[src/rtl/ncl_reg_stage.sv]
// Clocked NCL register stage: per-bit TH22 hysteresis on each rail against the downstream
// request, OR-based bit completion, and a registered TH22 reduction into stage completion.
module ncl_reg_stage #(
    parameter int WIDTH = 32
) (
    input  logic             clk,
    input  logic             init_n,
    input  logic [WIDTH-1:0] d_rail0,
    input  logic [WIDTH-1:0] d_rail1,
    input  logic             ack_in,
    output logic [WIDTH-1:0] q_rail0,
    output logic [WIDTH-1:0] q_rail1,
    output logic [WIDTH-1:0] bit_comp,
    output logic             comp,
    output logic             ko,
    output logic             err
);

    // Handshake: ack_in=1 asks for a DATA wavefront and ack_in=0 asks for NULL. A rail
    // captures only when it agrees with ack_in and holds otherwise. ko goes low once every
    // bit holds DATA and high again once every bit has returned to NULL.
    logic [WIDTH-1:0] ack_vec;
    logic [WIDTH-1:0] q_rail0_next;
    logic [WIDTH-1:0] q_rail1_next;
    logic             all_data;
    logic             all_null;
    logic             comp_next;
    logic             illegal;

    assign ack_vec = {WIDTH{ack_in}};

    // TH22: set when both inputs are 1, clear when both are 0, otherwise keep the old value.
    always_comb begin
        q_rail0_next = (d_rail0 & ack_vec) | (q_rail0 & (d_rail0 | ack_vec));
        q_rail1_next = (d_rail1 & ack_vec) | (q_rail1 & (d_rail1 | ack_vec));
    end

    assign bit_comp = q_rail0 | q_rail1;

    // A mixed wavefront is neither all-data nor all-null, so comp holds its value.
    always_comb begin
        all_data  = &bit_comp;
        all_null  = ~|bit_comp;
        comp_next = all_data | (comp & ~all_null);
    end

    assign illegal = |(d_rail0 & d_rail1);

    always_ff @(posedge clk or negedge init_n) begin
        if (!init_n) begin
            q_rail0 <= '0;
            q_rail1 <= '0;
            comp    <= 1'b0;
            err     <= 1'b0;
        end else begin
            q_rail0 <= q_rail0_next;
            q_rail1 <= q_rail1_next;
            comp    <= comp_next;
            err     <= err | illegal;
        end
    end

    assign ko = ~comp;

endmodule

[config.mk]
export PLATFORM = ihp-sg13g2
export DESIGN_NAME = ncl_reg_stage
export DESIGN_NICKNAME = d
export VERILOG_FILES = /design/src/rtl/ncl_reg_stage.sv
export SDC_FILE = /design/constraint.sdc
export NUM_CORES = 1
export LEC_CHECK = 0
export ABC_AREA = 1
export BUFFER_PORTS_ARGS = -buffer_cell sg13g2_buf_2
export CORE_MARGIN = 20
export CORE_UTILIZATION = 53
export CTS_CLUSTER_DIAMETER = 60
export DETAILED_ROUTE_END_ITERATION = 10
export PLACE_DENSITY = 0.87
export SYNTH_ARGS = -nofsm -noshare
export SYNTH_HDL_FRONTEND = slang
export SYNTH_SLANG_ARGS = --single-unit
[constraint.sdc]
create_clock -name clk -period 1.6 [get_ports clk]
set_input_delay 0.48 -clock clk [delete_from_list [all_inputs] [get_ports clk]]
set_output_delay 0.48 -clock clk [all_outputs]
set_load 0.01 [all_outputs]
[ihp-sg13g2_excerpts/config.mk]
# Excerpt of ihp-sg13g2/config.mk
# A value set with ?= is a default, which the design's own settings replace.
export DONT_USE_CELLS += \
sg13g2_lgcp_1 \
sg13g2_sighold \
sg13g2_slgcp_1 \
sg13g2_dfrbp_2
export CORE_MARGIN ?= 17.5
export PLACE_DENSITY ?= 0.65
export MIN_ROUTING_LAYER    ?= Metal2
export MAX_ROUTING_LAYER    ?= Metal5
[ihp-sg13g2_excerpts/tech.lef]
# Excerpt of ihp-sg13g2/lef/sg13g2_tech.lef
LAYER Metal2
  TYPE ROUTING ;
  DIRECTION VERTICAL ;
  PITCH 0.48 ;
  WIDTH 0.20 ;
END Metal2
LAYER Metal3
  TYPE ROUTING ;
  DIRECTION HORIZONTAL ;
  PITCH 0.42 ;
  WIDTH 0.20 ;
END Metal3
LAYER Metal4
  TYPE ROUTING ;
  DIRECTION VERTICAL ;
  PITCH 0.48 ;
  WIDTH 0.20 ;
END Metal4
LAYER Metal5
  TYPE ROUTING ;
  DIRECTION HORIZONTAL ;
  PITCH 0.42 ;
  WIDTH 0.20 ;
END Metal5
# Excerpt of ihp-sg13g2/lef/sg13g2_stdcell.lef
SITE CoreSite
  CLASS CORE ;
  SIZE 0.48 BY 3.78 ;
END CoreSite
[ihp-sg13g2_excerpts/setRC.tcl]
# Excerpt of ihp-sg13g2/setRC.tcl
# kohm/um and pF/um, for estimates until the routed wires are extracted.
set_layer_rc -layer Metal2 -resistance 2.53519E-03 -capacitance 1.69121E-04
set_layer_rc -layer Metal3 -resistance 1.54329E-03 -capacitance 1.82832E-04
set_layer_rc -layer Metal4 -resistance 6.31424E-04 -capacitance 1.66454E-04
set_layer_rc -layer Metal5 -resistance 6.84051E-04 -capacitance 8.57431E-05
set_wire_rc -signal -resistance 2.07259E-03 -capacitance 1.73072E-04
set_wire_rc -clock -resistance 2.48603E-03 -capacitance 1.44812E-04
[ihp-sg13g2_excerpts/cells.lib]
/* Parts of the Liberty data used for synthesis and timing (excerpt, values as in the source). It
   holds, for a selection of cell families, the type with the most instances after synthesis (run
   1). It also covers part of the worst setup path after layout (run 1). Delay tables are given for
   some arcs of that path. The other tables are samples, cut to their first index points. Other
   cells, attributes and tables are omitted. */
/* ihp-sg13g2/lib/sg13g2_stdcell_typ_1p20V_25C.lib */
library (sg13g2_stdcell_typ_1p20V_25C) {
  delay_model : table_lookup;
  capacitive_load_unit (1,pf);
  leakage_power_unit : "1pW";
  time_unit : "1ns";
  voltage_unit : "1V";
  nom_temperature : 25;
  nom_voltage : 1.2;
  operating_conditions (sg13g2_stdcell_typ_1p20V_25C) {
    process : 1;
    temperature : 25;
    voltage : 1.2;
  }
  power_lut_template (POWER_7x7ds1) {
    variable_1 : input_transition_time;
    variable_2 : total_output_net_capacitance;
  }
  lu_table_template (TIMING_DELAY_7x7ds1) {
    variable_1 : input_net_transition;
    variable_2 : total_output_net_capacitance;
  }
  power_lut_template (passive_POWER_7x1ds1) {
    variable_1 : input_transition_time;
  }
  cell (sg13g2_a21oi_1) {
    area : 9.072;
    cell_leakage_power : 114.477;
    pin (Y) {
      direction : "output";
      function : "!((A1*A2)+B1)";
      internal_power () {
        related_pin : "B1";
        rise_power (POWER_7x7ds1) {
          index_1 ("0.0186, 0.0966");
          index_2 ("0.001, 0.0234");
          values ( \
            "0.00220478, 0.00264468", \
            "0.00214634, 0.00240001" \
          );
        }
      }
    }
    pin (A1) {
      direction : "input";
      capacitance : 0.00301392;
      rise_capacitance : 0.00298592;
      fall_capacitance : 0.00304192;
    }
    pin (A2) {
      direction : "input";
      capacitance : 0.00304949;
      rise_capacitance : 0.00309582;
      fall_capacitance : 0.00300316;
    }
    pin (B1) {
      direction : "input";
      capacitance : 0.00287829;
      rise_capacitance : 0.0029488;
      fall_capacitance : 0.00280779;
    }
  }
  cell (sg13g2_buf_2) {
    area : 9.072;
    pin (X) {
      direction : "output";
      function : "A";
      timing () {
        related_pin : "A";
        timing_sense : positive_unate;
        timing_type : combinational;
        cell_fall (TIMING_DELAY_7x7ds1) {
          index_1 ("0.0186, 0.0966, 0.174, 0.3294, 0.6408, 1.263, 2.5074");
          index_2 ("0.001, 0.0468, 0.078, 0.1296, 0.216, 0.36, 0.6");
          values ( \
            "0.0610477, 0.122568, 0.157706, 0.215185, 0.311077, 0.470558, 0.736255", \
            "0.0973287, 0.160149, 0.195372, 0.252816, 0.348678, 0.508213, 0.773823", \
            "0.121182, 0.185907, 0.221283, 0.278717, 0.374545, 0.533945, 0.799671", \
            "0.154834, 0.224317, 0.259635, 0.317004, 0.4127, 0.572011, 0.837483", \
            "0.200369, 0.278554, 0.314848, 0.371552, 0.466412, 0.625818, 0.890958", \
            "0.25536, 0.348347, 0.386094, 0.442896, 0.537948, 0.696205, 0.961124", \
            "0.323575, 0.436744, 0.478766, 0.539276, 0.635419, 0.794093, 1.05872" \
          );
        }
      }
    }
    pin (A) {
      direction : "input";
      capacitance : 0.00261926;
      rise_capacitance : 0.002663;
      fall_capacitance : 0.00257552;
    }
  }
  cell (sg13g2_dfrbpq_1) {
    area : 48.9888;
    cell_leakage_power : 510.516;
    pin (Q) {
      direction : "output";
      function : "IQ";
    }
    pin (CLK) {
      direction : "input";
      capacitance : 0.00276968;
      rise_capacitance : 0.00296935;
      fall_capacitance : 0.00253673;
      internal_power () {
        rise_power (passive_POWER_7x1ds1) {
          index_1 ("0.0186, 0.0966");
          values ( \
            "0.0110468, 0.0106605" \
          );
        }
      }
    }
    pin (D) {
      direction : "input";
      capacitance : 0.00141962;
      rise_capacitance : 0.00140953;
      fall_capacitance : 0.00142972;
    }
    pin (RESET_B) {
      direction : "input";
      capacitance : 0.00508666;
      rise_capacitance : 0.00509659;
      fall_capacitance : 0.00507838;
    }
    ff (IQ,IQN) {
      clear : "RESET_B'";
      clocked_on : "CLK";
      next_state : "D";
    }
  }
  cell (sg13g2_inv_1) {
    area : 5.4432;
    cell_leakage_power : 63.0032;
    pin (Y) {
      direction : "output";
      function : "!(A)";
    }
    pin (A) {
      direction : "input";
      capacitance : 0.00286745;
      rise_capacitance : 0.0029192;
      fall_capacitance : 0.00281571;
    }
  }
  cell (sg13g2_nand2_1) {
    area : 7.2576;
    cell_leakage_power : 81.2456;
    pin (Y) {
      direction : "output";
      function : "!(A*B)";
    }
    pin (A) {
      direction : "input";
      capacitance : 0.00288593;
      rise_capacitance : 0.00292764;
      fall_capacitance : 0.00284422;
    }
    pin (B) {
      direction : "input";
      capacitance : 0.00297812;
      rise_capacitance : 0.00309603;
      fall_capacitance : 0.0028602;
    }
  }
  cell (sg13g2_nor2_2) {
    area : 10.8864;
    cell_leakage_power : 165.861;
    pin (Y) {
      direction : "output";
      function : "!(A+B)";
      timing () {
        related_pin : "A";
        timing_sense : negative_unate;
        timing_type : combinational;
        cell_rise (TIMING_DELAY_7x7ds1) {
          index_1 ("0.0186, 0.0966, 0.174, 0.3294, 0.6408, 1.263, 2.5074");
          index_2 ("0.001, 0.0234, 0.039, 0.0648, 0.108, 0.18, 0.3");
          values ( \
            "0.0393946, 0.106203, 0.15156, 0.226241, 0.351065, 0.55913, 0.905332", \
            "0.0627281, 0.136898, 0.183051, 0.258155, 0.383367, 0.591488, 0.938075", \
            "0.0745904, 0.16073, 0.209575, 0.286174, 0.411712, 0.620061, 0.966714", \
            "0.0886413, 0.198483, 0.254663, 0.338018, 0.468399, 0.678387, 1.02547", \
            "0.103554, 0.253653, 0.325128, 0.424193, 0.570256, 0.792368, 1.14477", \
            "0.12346, 0.326083, 0.422011, 0.551189, 0.728166, 0.984079, 1.36435", \
            "0.151259, 0.4223, 0.551574, 0.725507, 0.961217, 1.27751, 1.72753" \
          );
        }
      }
    }
    pin (A) {
      direction : "input";
      capacitance : 0.00580332;
      rise_capacitance : 0.0057576;
      fall_capacitance : 0.00584904;
    }
    pin (B) {
      direction : "input";
      capacitance : 0.00560432;
      rise_capacitance : 0.00575112;
      fall_capacitance : 0.00545751;
    }
  }
}
=== After elaboration in Yosys (flattened, before gate mapping) ===
Index checks and enable logic that the tools add are counted.

* Bitwise logic cells: 14
* Reduce and logical (&&, ||, !) cells: 3

{| class="wikitable"
|+ Operator list
! kind !! number
|-
| bitwise AND 32 bit || 5
|-
| bitwise OR 32 bit || 5
|-
| OR reduction 32 bit || 2
|-
| AND reduction 32 bit || 1
|-
| bitwise OR 1 bit || 2
|-
| bitwise AND 1 bit || 1
|-
| NOT 1 bit || 1
|}

* Register bits after elaboration: 66
* Input port bits: 67
* Output and inout bits: 99
* Logic and storage cells: 21

=== Longest topological paths before layout ===
Gate-level depths: netlist (run 1).

* Depth after elaboration: 4
* Gate-level depth with buffers: 8
* Gate-level depth less buffers: 8

=== Least setup slack after synthesis (run 1) ===
OpenSTA, ideal clock, no wires.

* Kind: in2reg
* Start point: in d_rail1[21]
* End point: reg err
* Arrival: 846 ps
* Required time: 1480 ps
* Slack: 633 ps
* Cell stages on the path: 6
* Path buffers: 0
* Cells stage by stage: inv_1 o21ai_1 nor3_1 nand2b_1 nor2_1 nand2_1

* Word-level cells in the longest chain between the ends: 3

{| class="wikitable"
|+ Ends and longest elaborated chain
! what !! line !! text
|-
| start, declared || 9 || <nowiki>input logic [WIDTH-1:0] d_rail1,</nowiki>
|-
| bitwise AND 32 bit || 47 || <nowiki>assign illegal = |(d_rail0 & d_rail1);</nowiki>
|-
| OR reduction 32 bit || 47 ||
|-
| bitwise OR 1 bit || 59 || <nowiki>err <= err | illegal;</nowiki>
|-
| end signal, assigned || 59 ||
|-
| end, declared || 16 || <nowiki>output logic err</nowiki>
|}

Every way passes these cells.

=== Final worst setup path (run 1) ===
* Start point: reg q_rail1[30]
* End point: out bit_comp[30]

* Word-level cells in the longest chain between the ends: 1

{| class="wikitable"
|+ Ends and longest elaborated chain
! what !! line !! text
|-
| start, declared || 12 || <nowiki>output logic [WIDTH-1:0] q_rail1,</nowiki>
|-
| start signal, assigned || 57 || <nowiki>q_rail1 <= q_rail1_next;</nowiki>
|-
| bitwise OR 32 bit || 38 || <nowiki>assign bit_comp = q_rail0 | q_rail1;</nowiki>
|-
| end, declared || 13 || <nowiki>output logic [WIDTH-1:0] bit_comp,</nowiki>
|}

Every way passes these cells.

=== Use of the excerpt's cells after synthesis (run 1) ===
{| class="wikitable"
|+ Cells by type
! library cell !! number !! total area (um2)
|-
| a21oi_1 || 128 || 1161.2
|-
| inv_1 || 97 || 528.0
|-
| dfrbpq_1 || 66 || 3233.3
|-
| nor2_2 || 42 || 457.2
|-
| nand2_1 || 33 || 239.5
|-
| other types (11) || 69 || 704.0
|-
| total || 435 || 6323.2
|}

=== Slew, load and delay along the final worst setup path (run 1) ===
Loads are pin plus wire capacitance. Wire resistance can move a delay away from a plain table lookup.

* Kind: reg2out
* Clock arrival at the launching flip-flop: 0.3303 ns

{| class="wikitable"
|+ Arc by arc
! library cell !! pins !! transitions !! input wire delay (ns) !! slew at the input (ns) !! output load (pF) !! arc delay (ns) !! arrival at the output (ns)
|-
| dfrbpq_1 || CLK -> Q || rise -> fall || 0.0000 || 0.0317 || 0.0229 || 0.2141 || 0.5444
|-
| nor2_2 || A -> Y || fall -> rise || 0.0001 || 0.0769 || 0.0224 || 0.1256 || 0.6700
|-
| inv_1 || A -> Y || rise -> fall || 0.0005 || 0.1114 || 0.0033 || 0.0501 || 0.7206
|-
| buf_2 || A -> X || fall -> fall || 0.0000 || 0.0331 || 0.0137 || 0.0848 || 0.8054
|}

* Arrival: 0.8056 ns
* Required time: 1.1200 ns
* Slack: 0.3144 ns

==> flow_summary.ini, run 1 <==
[status]
outcome = finished with violations
violations = fanout limit

[worst_setup_path]
critPathSlowestCell = dfrbpq_1
path_max_fanout = 4
end_kind = output pin
crit_family = flip-flops
worst-setup-path-type = flop to output pin
cp.arrival_ps = 810
worst_r2r_endpoint = comp
reg2reg_depth = 8
cp.buffers_inverters = 2
path_cells = nor2_2 -> inv_1 -> buf_2
slowest_delay_ps = 210
r2r_slack_ps = 730
reg2reg_from = q_rail1[30]
start_kind = flop
critPathRequiredTime_ps = 1120

[global_routing]
grt_max_degree = 17
overflow = 0
antenna_found_initial = 0
grt_usage_pct = 10.52
grt_pass1_wl_mm = 25.50
first_global_vias = 3659

[worst_hold_path]
hold_path_end = q_rail0[14]
hold_depth = 2
hold_path_startpoint = q_rail0[14]
hold_path_class = flop to flop

[detailed_routing]
drc = 0
drt_pre_antenna_iters = 5
drtAntennaViolNets = 0
wl_mm = 17.37
wl_per_cell_um = 26.51
num_vias = 3712
drt_iter0_drc = 256
via_per_inst = 5.667

[timing]
holdWs_ps = 307.2
fin_setup_tns_ps = 0
drv_slew = 0
min_period_over_period_pct = 80.35
maxSlewHeadroom_pct = 90.21
fmax_mhz = 777.8
hold_violations = 0
setup_ws_ps = 314.4
worst_pin_slew_ps = 245.4
clock_skew_ps = 3.877
setup_viol = 0
drv_fanout = 1
min_period_ps = 1286
rsz0062_at_grt = no

[synth]
synth_comb_area_leader = compound AO/OA/AOI/OAI gates
ys_warn_count = 1
syn_avg_cell_area_um2 = 14.54
yosys.area_share.simple_pct = 16.56
ys_seq_area_share_pct = 51.13
synthesis.area_um2 = 6323
netlist_instances = 435
synthMuxAreaShare_pct = 0
ys_seq_elements = 66
synthDistinctLibCells = 16
syn-num-nets = 502
synth_compound_area_share_pct = 20.69
synth_xor_area_share_pct = 0

[cts]
ctsResizeCount = 0
cts_hold_buf = 0
cts_inserted_buffers = 17
cts_root_buf = buf_4
path_clk_slew_ps = 30
clk_latency_ps = 330
cts_tree = built
post-cts-setup-buffers = 0
cts_num_sinks = 66
cts.htree.levels = 4
clockBufferDepth = 2

[placed_design]
port_buffers = 165
placed_cells = 624
place_area_um2 = 7894
dp_hpwl_mm = 14.69
place_ws_ps = 299.8
place_congestion = 0.5941

[job]
maxCapViolCount = 0

[floorplanning]
die_y_um = 149.2
core_area_um2 = 11530
io_pins = 166
design.die.area_um2 = 22270
tap_cells = 0
initial_core_util_pct = 54.83
num_rows = 28
die_w_um = 149.2

[finish]
stdcell_count = 655
final_common_cell = buf_2
drive_gt1_share_pct = 36.34
fin_area_um2 = 8363
seq_area_um2 = 3233
syn2layout_area_growth_pct = 32.25
n_antenna_cell = 0
multiInputGateArea_um2 = 2355
finish.utilization_pct = 72.51
final_cell_mix = buf_2 (168), a21oi_1 (128), inv_1 (111)
finalNetCount = 710
fillCellCount = 529

[pwr]
ir_drop_mv = 7.742
power_density_nw_per_um2 = 539.9
power.total_mw = 4.515
p_leak_nw = 259.2
-- routing by layer --
layer   share of wire [%]  GRT usage (%)  routed length (µm)
Metal5               0.20              0                  34
Metal4                4.1         0.2739                 704
Metal3                 43          15.53                7413
Metal2                 53          27.81                9214
-- registers in the layout, summed over array words and instances, names as in the netlist --
signal / cells
q_rail0: 32
err: 1
comp: 1
q_rail1: 32
-- logic make-up after synthesis --
| logic type | count (synthesis) |
|---|---|
| simple gates | 115 |
| flops | 66 |
| buf+inv | 111 |
| compound gates | 143 |
-- layout make-up --
type                       instances  share of cell area, %
sequential                        66                  38.66
multi-input combinational        258                  28.16
timing repair buffer             202                  21.18
inverter                          98                  6.401
clock buffer                      17                  4.686
clock inverter                    14                 0.9113
-- worst reg2reg max path, stage by stage (launching register included) --
cell,delay (ps)
dfrbpq_1,210
nor2_2,130
nand2_1,120
nor2_2,80
nand2_2,60
nor2_2,50
nand2_1,50
nand2_1,30
nand2_1,40
-- power by group --
| group | switching (mW) | internal [mW] |
|---|---|---|
| combinational | 0.424 | 0.302 |
| clock | 0.487 | 0.779 |
| sequential | 0.108 | 2.41 |
| total | 1.02 | 3.50 |
-- cell usage after synthesis, drive strengths merged --
cell type,count,area [µm²]
dfrbpq,66,3233
nand2b,2,18.14
a21oi,128,1161
nor2,59,580.6
a221oi,2,29.03
o21ai,13,117.9
nand2,43,348.4
nor3,4,36.29
inv,98,535.2
nand3,7,63.50
buf,13,199.6
-- how the worst max path moves through the flow --
stage / from / to / slack, ps / depth (start not counted)
6_report: q_rail1[30] / bit_comp[30] / 310 / 3
5_1_grt: q_rail1[30] / bit_comp[30] / 240 / 3
4_1_cts: q_rail1[30] / bit_comp[30] / 290 / 3
3_5_place_dp: ack_in / q_rail1[5] / 300 / 5
3_3_place_gp: ack_in / q_rail1[3] / 390 / 5
2_1_floorplan: d_rail1[21] / err / 630 / 6
(Power assumes the default switching activity.)
==> run 2, diff against run 1 <==
--- a/config.mk
+++ b/config.mk
@@ -8,10 +8,10 @@
 export ABC_AREA = 1
 export BUFFER_PORTS_ARGS = -buffer_cell sg13g2_buf_2
 export CORE_MARGIN = 20
-export CORE_UTILIZATION = 53
+export CORE_UTILIZATION = 49
 export CTS_CLUSTER_DIAMETER = 60
 export DETAILED_ROUTE_END_ITERATION = 10
-export PLACE_DENSITY = 0.87
+export PLACE_DENSITY = 0.82
 export SYNTH_ARGS = -nofsm -noshare
 export SYNTH_HDL_FRONTEND = slang
 export SYNTH_SLANG_ARGS = --single-unit
==> constraint.sdc (replaced) <==
create_clock -name clk -period 1.2 [get_ports clk]
set_input_delay 0.36 -clock clk [delete_from_list [all_inputs] [get_ports clk]]
set_output_delay 0.36 -clock clk [all_outputs]
set_load 0.01 [all_outputs]
==> run 2 against run 1 <==
Net effect:
- the run still ends with fanout limit unresolved
- die area up 5.9%
- clock skew down 0.59 ps
- total power up 34%
- largest power group unchanged
- worst setup slack worse by 260 ps
- via count up 0.11%
- combinational power up 37%
- final cell count up 1.5%
- design area up 1.4%
- utilization down 4.2 points
- non-clock buffer count up 10
- flip-flop and latch count unchanged
==> flow_summary.ini, run 2 (synthesis results as in run 1) <==
[finish]
top_regs = q_rail0 x32, q_rail1 x32
multiInputGateArea_um2 = 2355
fillCellCount = 629
syn2layout_area_growth_pct = 34.12
drive_gt1_share_pct = 37.14
finalNetCount = 720
n_antenna_cell = 0
fin_area_um2 = 8481
final_cell_mix = buf_2 (173), a21oi_1 (128), inv_1 (109)
seq_area_um2 = 3233
final_common_cell = buf_2

[timing]
drv_slew = 0
fin_setup_tns_ps = 0
drv_fanout = 1
min_period_ps = 1146
holdWs_ps = 207.9
hold_violations = 0
fmax_mhz = 872.5
min_period_over_period_pct = 95.51
rsz0062_at_grt = no
clock_skew_ps = 3.287
maxSlewHeadroom_pct = 90.09
worst_pin_slew_ps = 248.5
setup_viol = 0

[detailed_routing]
dr_wl_metal3_mm = 7.696
drtAntennaViolNets = 0
drc = 0
wl_mm = 17.62
wl_metal2_mm = 9.197
wl_metal4_um = 723
via_per_inst = 5.588
drt_pre_antenna_iters = 4
drt_iter0_drc = 220
wl_per_cell_um = 26.49
num_vias = 3716

[worst_setup_path]
cp.arrival_ps = 790
reg2reg_from = q_rail1[8]
cp.depth = 3
end_kind = output pin
reg2reg_depth = 9
slowest_delay_ps = 210
worst-setup-path-type = flop to output pin
r2r_slack_ps = 320
crit_family = flip-flops
worst_r2r_endpoint = comp
cp.buffers_inverters = 2
start_kind = flop
critPathSlowestCell = dfrbpq_1
path_cells = nor2_2 -> inv_1 -> buf_2
path_max_fanout = 3
critPathRequiredTime_ps = 840

[placed_design]
place_congestion = 0.6151
dp_hpwl_mm = 14.85
port_buffers = 165
place_area_um2 = 7965

[status]
outcome = finished with violations
violations = fanout limit

[floorplanning]
die_y_um = 153.6
design.die.area_um2 = 23590
initial_core_util_pct = 50.92
num_rows = 29
tap_cells = 0
io_pins = 166
die_w_um = 153.6
core_area_um2 = 12420

[worst_hold_path]
hold_path_startpoint = d_rail1[30]
hold_path_end = q_rail1[30]
hold_path_class = primary input to flop
hold_depth = 3

[global_routing]
overflow = 0
first_global_vias = 3677
grt_usage_pct = 9.929
antenna_found_initial = 0
grt_max_degree = 17
grt_pass1_wl_mm = 25.95

[pwr]
power_density_nw_per_um2 = 712.2
power.total_mw = 6.039
p_leak_nw = 301.9
ir_drop_mv = 9.425

[cts]
cts.htree.levels = 4
cts_inserted_buffers = 17
cts_num_sinks = 66
cts_root_buf = buf_4
clk_latency_ps = 330
path_clk_slew_ps = 30
cts_tree = built
clockBufferDepth = 2

[job]
maxCapViolCount = 0
[run 2: metrics by stage]
step	utilization, %	setup slack [ps]	std cells
2_1_floorplan	-	353.1	435
3_3_place_gp	64.14	122.3	628
3_5_place_dp	64.14	120.1	628
4_1_cts	67.91	11.43	659
5_1_grt	68.29	2.930	665
6_report	68.29	53.88	665
[run 2: repair_timing]
action / in CTS / in global routing
gates resized for setup: 0 / 2
setup endpoints to repair: 0 / 9
hold buffers: 0 / 0
setup buffers: 0 / 6
[run 2: cell type report]
cell class | count | area share [%]
Clock buffer | 17 | 4.621
Timing Repair Buffer | 212 | 22.23
Sequential cell | 66 | 38.13
Clock inverter | 14 | 0.8986
Multi-Input combinational cell | 258 | 27.77
Inverter | 98 | 6.354
[run 2: how the worst max path moves through the flow]
| stage | startpoint | to |
|---|---|---|
| after floorplan | d_rail1[21] | err |
| after global placement | d_rail1[16] | err |
| after detailed placement | d_rail1[16] | err |
| after CTS | q_rail0[18] | bit_comp[18] |
| after global routing | q_rail0[6] | bit_comp[6] |
| final | q_rail0[20] | bit_comp[20] |
[run 2: tightest hold or removal path: cells and delay by family]
family / cells / cell delay [ps]
buf+inv: 1 / 70
compound gates: 2 / 70
[run 2: where the power goes]
part | internal [mW] | total [mW] | switching [mW]
combinational | 0.420 | 0.995 | 0.575
sequential | 3.22 | 3.36 | 0.145
clock | 1.04 | 1.68 | 0.643
total | 4.68 | 6.04 | 1.36
[run 2: routing by layer]
layer	up-vias	global-route usage (%)	share of wire, %
Metal1	1878	-	-
Metal2	1705	24.97	52
Metal3	131	15.54	44
Metal4	2	0.3883	4.1
Metal5	-	0	0.011
